## src/rtl/bitstream_pkg.sv

```systemverilog
// Shared types and LFSR helpers for the stochastic sigmoid stages.
// The polynomial x^8+x^6+x^5+x^4+1 gives the maximal period of 255, and the LFSR never reaches zero.
package bitstream_pkg;

    typedef enum logic [1:0] {IDLE, WARM, RUN, DONE} seq_state_t;

    localparam logic [7:0] LFSR8_TAPS = 8'b1011_1000;

    // Fibonacci form: shift left, and the XOR of the tapped bits enters at bit 0.
    function automatic logic [7:0] lfsr8_next(input logic [7:0] s);
        return {s[6:0], ^(s & LFSR8_TAPS)};
    endfunction

endpackage

```

## src/rtl/sng8.sv

```systemverilog
// Stochastic number generator: an 8-bit LFSR feeding a comparator, with a registered output bit.
// The output bit is forced to 0 whenever the generator is not enabled.
module sng8
    import bitstream_pkg::*;
#(
    parameter logic [7:0] RST_SEED = 8'hA5
) (
    input  logic       clk,
    input  logic       n_rst,
    input  logic       load,
    input  logic       en,
    input  logic [7:0] seed,
    input  logic [7:0] value,
    output logic       bit_out
);

    logic [7:0] lfsr_q, lfsr_d;
    logic       bit_q, bit_d;

    always_comb begin
        lfsr_d = lfsr_q;
        if (load) begin
            lfsr_d = seed;
        end else if (en) begin
            lfsr_d = lfsr8_next(lfsr_q);
        end
    end

    // The comparison uses the pre-advance state, so the first bit after a reload reflects the seed.
    assign bit_d = en && (lfsr_q < value);

    always_ff @(posedge clk or negedge n_rst) begin
        if (!n_rst) begin
            lfsr_q <= RST_SEED;
            bit_q  <= 1'b0;
        end else begin
            lfsr_q <= lfsr_d;
            bit_q  <= bit_d;
        end
    end

    assign bit_out = bit_q;

endmodule

```

## src/rtl/power_seq_ctrl.sv

```systemverilog
// Sequencer for one stochastic power unit. It streams an SNG bitstream out, skips the fill cycles,
// and counts the ones in the unit's output over a fixed window.
module power_seq_ctrl
    import bitstream_pkg::*;
#(
    parameter int unsigned WIDTH  = 8,
    parameter int unsigned LENGTH = 255,
    parameter int unsigned WARMUP = 7,
    parameter logic [7:0]  SEED   = 8'hA5,
    localparam int unsigned CW    = $clog2(LENGTH + 1)
) (
    input  logic             clk,
    input  logic             n_rst,
    input  logic             in_valid,
    output logic             in_ready,
    input  logic [WIDTH-1:0] in_value,
    output logic             bs_x,
    input  logic             bs_y,
    output logic             bs_active,
    output logic             out_valid,
    input  logic             out_ready,
    output logic [CW-1:0]    out_count
);

    if (WIDTH != 8) begin : g_bad_width
        $error("power_seq_ctrl: only WIDTH=8 is supported");
    end
    if (LENGTH < 1) begin : g_bad_length
        $error("power_seq_ctrl: LENGTH must be at least 1");
    end
    if (SEED == 8'h00) begin : g_bad_seed
        $error("power_seq_ctrl: SEED must be nonzero");
    end

    // The phase counter is shared by WARM and RUN, so it is sized for the longer of the two phases.
    localparam int unsigned CNT_MAX = (LENGTH > WARMUP) ? LENGTH : WARMUP;
    localparam int unsigned CNTW    = (CNT_MAX > 1) ? $clog2(CNT_MAX) : 1;
    localparam logic [CNTW-1:0] WARM_LAST = CNTW'((WARMUP > 0) ? WARMUP - 1 : 0);
    localparam logic [CNTW-1:0] RUN_LAST  = CNTW'(LENGTH - 1);

    seq_state_t      state_q, state_d;
    logic [CNTW-1:0] cnt_q, cnt_d;
    logic [7:0]      value_q, value_d;
    logic [CW-1:0]   count_q, count_d;
    logic            bs_active_q;
    logic            accept;
    logic            stream_en;

    always_ff @(posedge clk or negedge n_rst) begin
        if (!n_rst) begin
            state_q <= IDLE;
        end else begin
            state_q <= state_d;
        end
    end

    always_comb begin
        state_d = state_q;
        case (state_q)
            IDLE:    if (in_valid) state_d = (WARMUP == 0) ? RUN : WARM;
            WARM:    if (cnt_q == WARM_LAST) state_d = RUN;
            RUN:     if (cnt_q == RUN_LAST) state_d = DONE;
            DONE:    if (out_ready) state_d = IDLE;
            default: state_d = IDLE;
        endcase
    end

    always_comb begin
        in_ready  = (state_q == IDLE);
        out_valid = (state_q == DONE);
        stream_en = (state_q == WARM) || (state_q == RUN);
    end

    assign accept = in_valid && in_ready;

    always_comb begin
        cnt_d   = cnt_q;
        value_d = value_q;
        count_d = count_q;
        if (accept) begin
            cnt_d   = '0;
            value_d = in_value;
            count_d = '0;
        end else if (state_q == WARM) begin
            cnt_d = (cnt_q == WARM_LAST) ? '0 : cnt_q + CNTW'(1);
        end else if (state_q == RUN) begin
            cnt_d = (cnt_q == RUN_LAST) ? '0 : cnt_q + CNTW'(1);
            // The count is bounded by LENGTH, so it cannot wrap.
            if (bs_y) count_d = count_q + CW'(1);
        end
    end

    always_ff @(posedge clk or negedge n_rst) begin
        if (!n_rst) begin
            cnt_q       <= '0;
            value_q     <= '0;
            count_q     <= '0;
            bs_active_q <= 1'b0;
        end else begin
            cnt_q       <= cnt_d;
            value_q     <= value_d;
            count_q     <= count_d;
            bs_active_q <= stream_en;
        end
    end

    sng8 #(
        .RST_SEED(SEED)
    ) u_sng (
        .clk    (clk),
        .n_rst  (n_rst),
        .load   (accept),
        .en     (stream_en),
        .seed   (SEED),
        .value  (value_q),
        .bit_out(bs_x)
    );

    // Registered alongside bs_x, so it marks exactly the cycles in which bs_x carries stream data.
    assign bs_active = bs_active_q;
    assign out_count = count_q;

endmodule

```

## config.mk

```make
export PLATFORM = ihp-sg13g2
export DESIGN_NAME = power_seq_ctrl
export DESIGN_NICKNAME = d
export VERILOG_FILES = /design/src/rtl/bitstream_pkg.sv /design/src/rtl/sng8.sv /design/src/rtl/power_seq_ctrl.sv
export SDC_FILE = /design/constraint.sdc
export NUM_CORES = 1
export LEC_CHECK = 0
export ABC_AREA = 1
export BUFFER_PORTS_ARGS = -buffer_cell sg13g2_buf_1
export CAP_MARGIN = 10
export CORE_UTILIZATION = 50
export DETAILED_ROUTE_END_ITERATION = 8
export PLACE_DENSITY = 0.7
export SLEW_MARGIN = 20
export SYNTH_ARGS = -nofsm -noshare
export SYNTH_HDL_FRONTEND = slang
export SYNTH_SLANG_ARGS = --single-unit
export TNS_END_PERCENT = 20
```

## constraint.sdc

```tcl
create_clock -name clk -period 1.8 [get_ports clk]
set_input_delay 0.36 -clock clk [delete_from_list [all_inputs] [get_ports clk]]
set_output_delay 0.36 -clock clk [all_outputs]
set_load 0.01 [all_outputs]
```

# ---- Yosys cells after proc, flatten, opt, wreduce, memory -nomap -nowiden
# Cells that the tools add are included.
dict set report word_totals {
  register_bits 36
  latch_bits 0
  mem_bits_rw 0
  mem_bits_ro 0
  inputBits 13
  output_inout_bits 12
  memories 0
}
dict set report op_classes {
  addsub 2
  mul 0
  div_mod_pow 0
  order_cmp 1
  n_eq_ne 10
  n_shift 0
  n_mux 16
  n_bitwise 0
  reduce_logical 11
}
# operator count
set op_table {}
lappend op_table {{2-to-1 mux 8 bit} 11}
lappend op_table {{adder 8 x 1 -> 8 bit (second input constant)} 2}
lappend op_table {{== test 8 x 3 -> 1 bit (second input constant)} 1}
lappend op_table {{== test 8 bit (second input constant)} 1}
lappend op_table {{less-than comparator 8 bit} 1}
lappend op_table {{2-to-1 mux 2 bit} 4}
lappend op_table {{one-hot mux 2 bit (4 select lines)} 1}
lappend op_table {{XOR reduction 8 bit} 1}
lappend op_table {{inequality test 2 x 1 -> 1 bit (second input constant)} 3}
lappend op_table {{nonzero test 2 bit} 3}
lappend op_table {{== test 2 bit (second input constant)} 2}
lappend op_table {{inequality test 2 bit (second input constant)} 2}
lappend op_table {{AND reduction 4 bit} 1}
lappend op_table {{AND reduction 3 bit} 1}
lappend op_table {{nonzero test 3 bit} 1}
lappend op_table {{== test 2 x 1 -> 1 bit (second input constant)} 1}
lappend op_table {{logical AND 1 bit} 2}
lappend op_table {{logical NOT 2 bit} 1}
lappend op_table {{logical OR 1 bit} 1}

# ---- Depth between registers and ports, before layout
# Gate-level depths: netlist (run 1).
dict set report logic_depth {
  depth_word 5
  ltp_mapped 9
  mapped_depth_nobuf 9
}

# ---- Modules after synthesis
# From an unflattened synthesis (run 1), not the netlist that was laid out.
dict set report hier_totals {
  hier_cells 217
  hier_area_um2 3414.4
}
# mod instances cells_each area_per_inst_um2 seq_area_each_um2
set by_module_without_submodules {}
lappend by_module_without_submodules {power_seq_ctrl 1 149 2427.7 1322.7}
lappend by_module_without_submodules {sng8 1 68 986.7 440.9}

# ---- Least setup slack after synthesis (run 1)
# No wires, ideal clock.
dict set report synth_timing {
  path_type {input to register}
  start {in in_valid}
  end {reg cnt_q[6]}
  arrival_time_ns 1.059
  required_time_ns 1.671
  setup_slack_ns 0.612
  path_stages 7
  n_path_buf 0
  cell_sequence {inv_1 -> nor3_2 -> nor2_2 -> nor2_2 -> nand2b_2 -> and2_1 -> nor3_1}
}
dict set report synth_via {
  elab_chain_cells 2
}
# item line_no
set synth_rtl {}
lappend synth_rtl {{start, declared} power_seq_ctrl.sv:14} ;# input logic in_valid,
lappend synth_rtl {{logical AND 1 bit *} power_seq_ctrl.sv:74} ;# assign accept = in_valid && in_ready;
lappend synth_rtl {{nonzero test 3 bit (no line) or 2-to-1 mux 8 bit (tied branches)} --}
lappend synth_rtl {{end signal, assigned} power_seq_ctrl.sv:100} ;# cnt_q <= cnt_d;
lappend synth_rtl {{end, declared} power_seq_ctrl.sv:42} ;# logic [CNTW-1:0] cnt_q, cnt_d;
# Every way passes the cells marked *; elsewhere a longest branch is shown, timed or not.
# A chain may end at the register's enable or synchronous reset.

# ---- Worst setup path in the final report (run 1)
dict set report layout_timing {
  start {reg state_q[0]}
  end {reg count_q[7] (netlist: out_count[7])}
}
dict set report layout_via {
  elab_chain_cells 4
}
# item line_no
set layout_rtl {}
lappend layout_rtl {{start, declared} power_seq_ctrl.sv:41} ;# seq_state_t state_q, state_d;
lappend layout_rtl {{start signal, assigned} power_seq_ctrl.sv:53} ;# state_q <= state_d;
lappend layout_rtl {{logical NOT 2 bit} power_seq_ctrl.sv:69} ;# in_ready = (state_q == IDLE);
lappend layout_rtl {{logical AND 1 bit} power_seq_ctrl.sv:74}
lappend layout_rtl {{inequality test 2 bit (no line) or nonzero test 2 bit (tied branches)} --}
lappend layout_rtl {{AND reduction 3 bit (no line)} --}
lappend layout_rtl {{end signal, assigned} power_seq_ctrl.sv:102} ;# count_q <= count_d;
lappend layout_rtl {{end, declared} power_seq_ctrl.sv:44} ;# logic [CW-1:0] count_q, count_d;
# Several ways; a longest one is shown, not always the timed one.

==> flow_summary_export.csv, run 1 <==
group,metric,value,unit
setup_path,worst-path-buf-inv,1,
clock_tree,cts_buffer_depth,2,
timing,finalHoldViolCount,0,
synth,ys_ff_latch,36,
grt,grt_first_pass_wirelength,7570,um
power_and_ir_drop,p_seq_share,59.5,%
flow_run,maxCapViolCount,0,
detailed_routing,wl_per_cell,18.5,um
synth,muxShareOfSynthArea,2.88,%
synth,synth_compound_area_share,7.37,%
die,taps,0,
clock_tree,ctsResizeCount,0,
clock_tree,cts_tree,"done",
detailed_routing,vias_per_cell,5.31,
timing,max_slew_margin,89.9,%
die,die_w,114,um
status,status,"completed",
synth,netlist_area,0.00315,mm^2
grt,grt_util_all_layers,5.33,%
finish,layout_common_cells,"nand2_1, dfrbpq_1, buf_1",
power_and_ir_drop,powerDensity,792,mW/mm^2
finish,diodes,0,
clock_tree,postCtsSetupRepairBufs,0,
timing,fanout_violations,0,
die,initial_utilization,52.9,%
finish,drive_above_1_share,6.45,%
setup_path,crit_chain,"inv_1, nand3_1, nor2_1, nand2_1, nor2b_1, nand2b_1, nand2_1, nand2_1, nor2_1",
synth,synth_comb_area_leader,"simple AND/OR/NAND/NOR gates",
timing,clock-skew-final,4.56,ps
grt,first_global_vias,1354,
synth,yosys.area_share.simple,26.3,%
timing,slew_viol_final,0,
setup_path,crit_slowest_cell,"dfrbpq_1",
power_and_ir_drop,ir_worst_vdd,5.26,mV
synth,ys_warn_count,1,
timing,fin_crit,1190,ps
finish,areaGrowthSynthToFinish,12.5,%
placed_design,dpl.hpwl,3620,um
synth,syn_nets,215,
synth,synth-xor-area-share,2.30,%
clock_tree,path_clk_slew,40,ps
clock_tree,clock-root-buffer,"buf_4",
timing,setup_tns,0,ps
finish,nFillCells,333,
finish,final_common_cell,"nand2_1",
power_and_ir_drop,switchingPower,771,uW
placed_design,finalWeightedCongestion,0.449,
timing,setup_viol,0,
timing,rsz0062_at_grt,"false",
die,die_area,0.0131,mm^2
detailed_routing,route.detailed.drc,0,
finish,final_core_util,59.5,%
clock_tree,htree_levels,3,
setup_path,cp.required,1890,ps
clock_tree,cts_made_buffers,9,
timing,max_freq,0.838,GHz
detailed_routing,postRouteAntennaNets,0,
clock_tree,insertion_delay,220,ps
setup_path,critPathTopFamily,"simple AND/OR/NAND/NOR gates",
placed_design,portBuffers,24,
clock_tree,cts.sinks,36,
synth,avgSynthCellArea,15.6,um^2
power_and_ir_drop,internal-power,2.03,mW
die,io_pins,25,
die,rows,20,
timing,tightest_slew,254,ps
die,die_h,114,um
setup_path,cpMostUsedCell,"nand2_1",
die,design.core.area,0.00595,mm^2
grt,antenna_found_initial,0,
setup_path,max_stage_delay,240,ps
synth,synthCells,202,
power_and_ir_drop,pwr-share-comb,27.3,%
detailed_routing,vias,1317,
finish,fin_nets,259,
detailed_routing,first_pass_iters,4,
setup_path,crit_arrival,1290,ps
power_and_ir_drop,switching_share,27.5,%
setup_path,crit_type,"reg2reg",
synth,ys_types,21,
setup_path,start_kind,"flop",
power_and_ir_drop,leakage,163,nW
min_path,hold_class,"in2reg",
setup_path,crit_fanout,6,
clock_tree,cts_hold_buf,0,
grt,grt-ovfl-total,0,
timing,min_period_over_period,66.3,%
power_and_ir_drop,power_frac_clock,13.3,%
detailed_routing,wl,4600,um
detailed_routing,drtIter0Drc,54,
setup_path,crit_path_end_kind,"flop",
grt,grt_max_degree,9,
synth,ys_seq_area_share,56.0,%
## cell type report
type                       count  area (um^2)  share of cell area (%)
clock buffer                   9          131                    3.69
clock inverter                 4         21.8                   0.614
inverter                      27          149                    4.20
multi-input combinational    137         1220                    34.5
sequential                    36         1760                    49.8
timing repair buffer          35          256                    7.22
## power groups by stage
stage | registers, mW | logic, mW | clock network, mW
final | 1.67 | 0.765 | 0.372
after detailed placement | 1.69 | 0.768 | 0
after CTS | 1.67 | 0.779 | 0.382
after global routing | 1.70 | 0.883 | 0.414
after global placement | 1.68 | 0.756 | 0
after floorplan | 1.65 | 0.585 | 0
## logic make-up after synthesis
kind of cell    count (synthesis)
simple gates                  102
flops                          36
buf+inv                        29
compound gates                 25
xor+xnor                        5
mux                             5
## layer usage
metal   wire (um)  vias up  global-route usage, %
Metal5          0        -                      0
Metal4         31        0                      0
Metal3       2080       10                   8.84
Metal2       2490      545                   13.0
Metal1          -      762                      -
## worst paths after layout
kind | endpoint | from | cells past startpoint | slack, ps
setup reg to reg | out_count[7] | state_q[0] | 9 | 610
setup / recovery | out_count[7] | state_q[0] | 9 | 610
min in group asynchronous | cnt_q[6] | n_rst | 1 | 320
hold / removal | value_q[6] | in_value[6] | 3 | 300
max in group asynchronous | bs_active | n_rst | 3 | 990
hold reg to reg | u_sng.lfsr_q[2] | u_sng.lfsr_q[1] | 1 | 310
## synthesized netlist by cell type
master    count  area (um^2)
dfrbpq_1     36         1760
a21oi_1       6         54.4
and2_1        2         18.1
xor2_1        2         29.0
nor2b_1       4         36.3
nor3_1       10         90.7
nor2_1       25          181
nand3_1       4         36.3
inv_1        26          142
o21ai_1      16          145
a22oi_1       3         32.5
inv_2         1         7.26
nand2b_2      1         14.5
nand3b_1      2         25.4
nand2b_1      7         63.5
xnor2_1       3         43.5
buf_1         2         14.5
mux2_1        5         90.7
nor2_2        3         32.7
nand2_1      43          312
nor3_2        1         16.3
## worst reg2reg max path, stage delays in order (launching register included)
cell and delay (ps):
dfrbpq_1 240, inv_1 50, nand3_1 90, nor2_1 130, nand2_1 90, nor2b_1 150, nand2b_1 140, nand2_1 50
nand2_1 50, nor2_1 70
## registers in the layout, summed over array words and instances, names as in the netlist
name / cells
bs_active: 1
cnt_q: 8
out_count: 8
state_q: 2
u_sng.bit_out: 1
u_sng.lfsr_q: 8
value_q: 8
## through the flow
stage	power (mW)	area, um^2	hold WS (ps)	std cells	worst slack, ps
after global placement	2.44	3390	297	235	457
after floorplan	2.23	3150	271	202	612
final	2.81	3540	299	248	606
after global routing	3.00	3540	282	248	465
after detailed placement	2.45	3390	302	235	435
after CTS	2.83	3540	291	248	593
(Power assumes the default switching activity.)
==> inputs of run 2 (changes only) <==
==> constraint.sdc (replaced) <==
create_clock -name clk -period 1.1 [get_ports clk]
set_input_delay 0.22 -clock clk [delete_from_list [all_inputs] [get_ports clk]]
set_output_delay 0.22 -clock clk [all_outputs]
set_load 0.01 [all_outputs]
==> run 2 against run 1 <==
Compared with the run above:
- setup slack worse by 500 ps
- flip-flop and latch count stayed put
- critical path depth is 1 lower
- via count is 2.0% higher
- first-iteration DRC count is 20% higher
- final cell count is 4.4% higher
- critical endpoint is now cnt_q[7]
- highest routed layer unchanged
==> flow_summary_export.csv, run 2 (same netlist as run 1, synthesis figures left out) <==
group,metric,value,unit
status,status,"completed",
clock_tree,cts.sinks,36,
setup_path,crit_fanout,5,
power_and_ir_drop,finalPower,4.73,mW
die,die_h,114,um
clock_tree,clock-root-buffer,"buf_4",
clock_tree,cts_made_buffers,9,
die,taps,0,
setup_path,crit_type,"reg2reg",
placed_design,dpl.hpwl,3600,um
flow_run,maxCapViolCount,0,
setup_path,crit_arrival,1090,ps
grt,grt_max_degree,9,
power_and_ir_drop,internal-power,3.42,mW
setup_path,crit_slowest_cell,"dfrbpq_2",
clock_tree,cts_tree,"done",
detailed_routing,vias_per_cell,5.19,
timing,rsz0062_at_grt,"false",
finish,areaGrowthSynthToFinish,17.0,%
min_path,hold_class,"in2reg",
setup_path,cp.required,1190,ps
placed_design,finalWeightedCongestion,0.450,
power_and_ir_drop,ir_worst_vdd,4.72,mV
grt,grt_util_all_layers,5.29,%
clock_tree,insertion_delay,220,ps
setup_path,cpMostUsedCell,"nor2_2",
timing,fin_hold_ws,160,ps
placed_design,portBuffers,24,
clock_tree,path_clk_slew,40,ps
detailed_routing,drtIter0Drc,65,
clock_tree,cts_buffer_depth,2,
clock_tree,cts_hold_buf,0,
timing,min_period_over_period,90.4,%
timing,setup_tns,0,ps
die,io_pins,25,
power_and_ir_drop,power_frac_clock,13.0,%
timing,slew_viol_final,0,
setup_path,start_kind,"flop",
placed_design,dpl_cell_area,0.00347,mm^2
die,design.core.area,0.00595,mm^2
setup_path,crit_path_end_kind,"flop",
power_and_ir_drop,p_seq_share,57.7,%
power_and_ir_drop,leakage,159,nW
finish,drive_above_1_share,9.27,%
finish,diodes,0,
finish,final_common_cell,"nand2_1",
placed_design,pre_cts_ws,14.1,ps
finish,fin_nets,270,
grt,first_global_vias,1365,
timing,tightest_slew,186,ps
finish,layout_common_cells,"nand2_1, buf_1, dfrbpq_1",
timing,finalHoldViolCount,0,
detailed_routing,metal3RoutedLength,2140,um
timing,clock-skew-final,4.66,ps
timing,fin_crit,994,ps
detailed_routing,postRouteAntennaNets,0,
detailed_routing,wirelength_metal2,2580,um
finish,final_area,0.00369,mm^2
detailed_routing,route.detailed.drc,0,
die,die_area,0.0131,mm^2
grt,grt_first_pass_wirelength,7580,um
setup_path,max_stage_delay,220,ps
setup_path,crit_chain,"xor2_1, nor2_2, buf_1, nor2_2, nand2b_2, nor2_2, nor2_1, nor2_1",
clock_tree,htree_levels,3,
detailed_routing,wl,4740,um
grt,antenna_found_initial,0,
timing,fanout_violations,0,
detailed_routing,wl_metal4,19,um
power_and_ir_drop,switching_share,27.7,%
detailed_routing,first_pass_iters,4,
timing,worst_slack,106,ps
timing,max_freq,1.01,GHz
die,die_w,114,um
detailed_routing,wl_per_cell,18.3,um
timing,max_slew_margin,92.6,%
power_and_ir_drop,pwr-share-comb,29.3,%
detailed_routing,vias,1343,
grt,grt-ovfl-total,0,
die,initial_utilization,52.9,%
power_and_ir_drop,switchingPower,1.31,mW
timing,setup_viol,0,
power_and_ir_drop,powerDensity,1280,mW/mm^2
die,rows,20,
[run 2: changes by cell type in the layout (fill, tap and decap cells not counted)]
| cell | before | now |
|---|---|---|
| dfrbpq_1 | 36 | 34 |
| buf_2 | 1 | 2 |
| nor2b_2 | 0 | 1 |
| buf_8 | 0 | 3 |
| nor2_2 | 3 | 4 |
| nor2b_1 | 4 | 3 |
| buf_1 | 34 | 41 |
| nor2_1 | 25 | 24 |
| dfrbpq_2 | 0 | 2 |
[run 2: cell type report]
class	instances	area, um^2
Fill cell	318	2270
Clock buffer	9	131
Clock inverter	4	21.8
Inverter	27	149
Multi-Input combinational cell	137	1230
Sequential cell	36	1770
Timing Repair Buffer	46	386
[run 2: path summary, 6_finish.rpt]
| path | start | endpoint | slack (ps) | cells after the start |
|---|---|---|---|---|
| hold / removal | in_value[5] | value_q[5] | 160 | 3 |
| setup / recovery | state_q[0] | cnt_q[7] | 110 | 8 |
| setup reg to reg | state_q[0] | cnt_q[7] | 110 | 8 |
| max in group asynchronous | n_rst | value_q[2] | 540 | 2 |
| min in group asynchronous | n_rst | cnt_q[1] | 310 | 1 |
| hold reg to reg | cnt_q[3] | cnt_q[3] | 320 | 2 |
[run 2: metal layers]
layer / up-vias / global-route usage [%] / part of all wire, %
Metal2: 556 / 12.9 / 54
Metal1: 781 / - / -
Metal3: 6 / 8.72 / 45
Metal4: 0 / 0 / 0.40
Metal5: - / 0 / 0
[run 2: timing repair]
item | CTS | global route
setup buffers | 2 | 5
gates resized for setup | 0 | 4
endpoints found under the setup margin | 4 | 14
pin swaps | 1 | 2
[run 2: power by group through the flow]
stage	logic, mW	clock network [mW]	registers, mW
after floorplan	0.957	0	2.70
after global placement	1.29	0	2.76
after detailed placement	1.30	0	2.76
after CTS	1.34	0.625	2.75
after global routing	1.60	0.674	2.79
final	1.39	0.614	2.73
[run 2: stage by stage]
stage | utilization (%) | instances
after floorplan | - | 202
after global placement | 58.3 | 239
after detailed placement | 58.3 | 239
after CTS | 61.1 | 254
after global routing | 61.9 | 259
final | 61.9 | 259
[run 2: critical path: cells and delay by family (launching register included)]
| kind | cells | cell delay (ps) |
|---|---|---|
| XOR/XNOR | 1 | 150 |
| flip-flops | 1 | 220 |
| AND/OR/NAND/NOR | 6 | 420 |
| buffers and inverters | 1 | 90 |
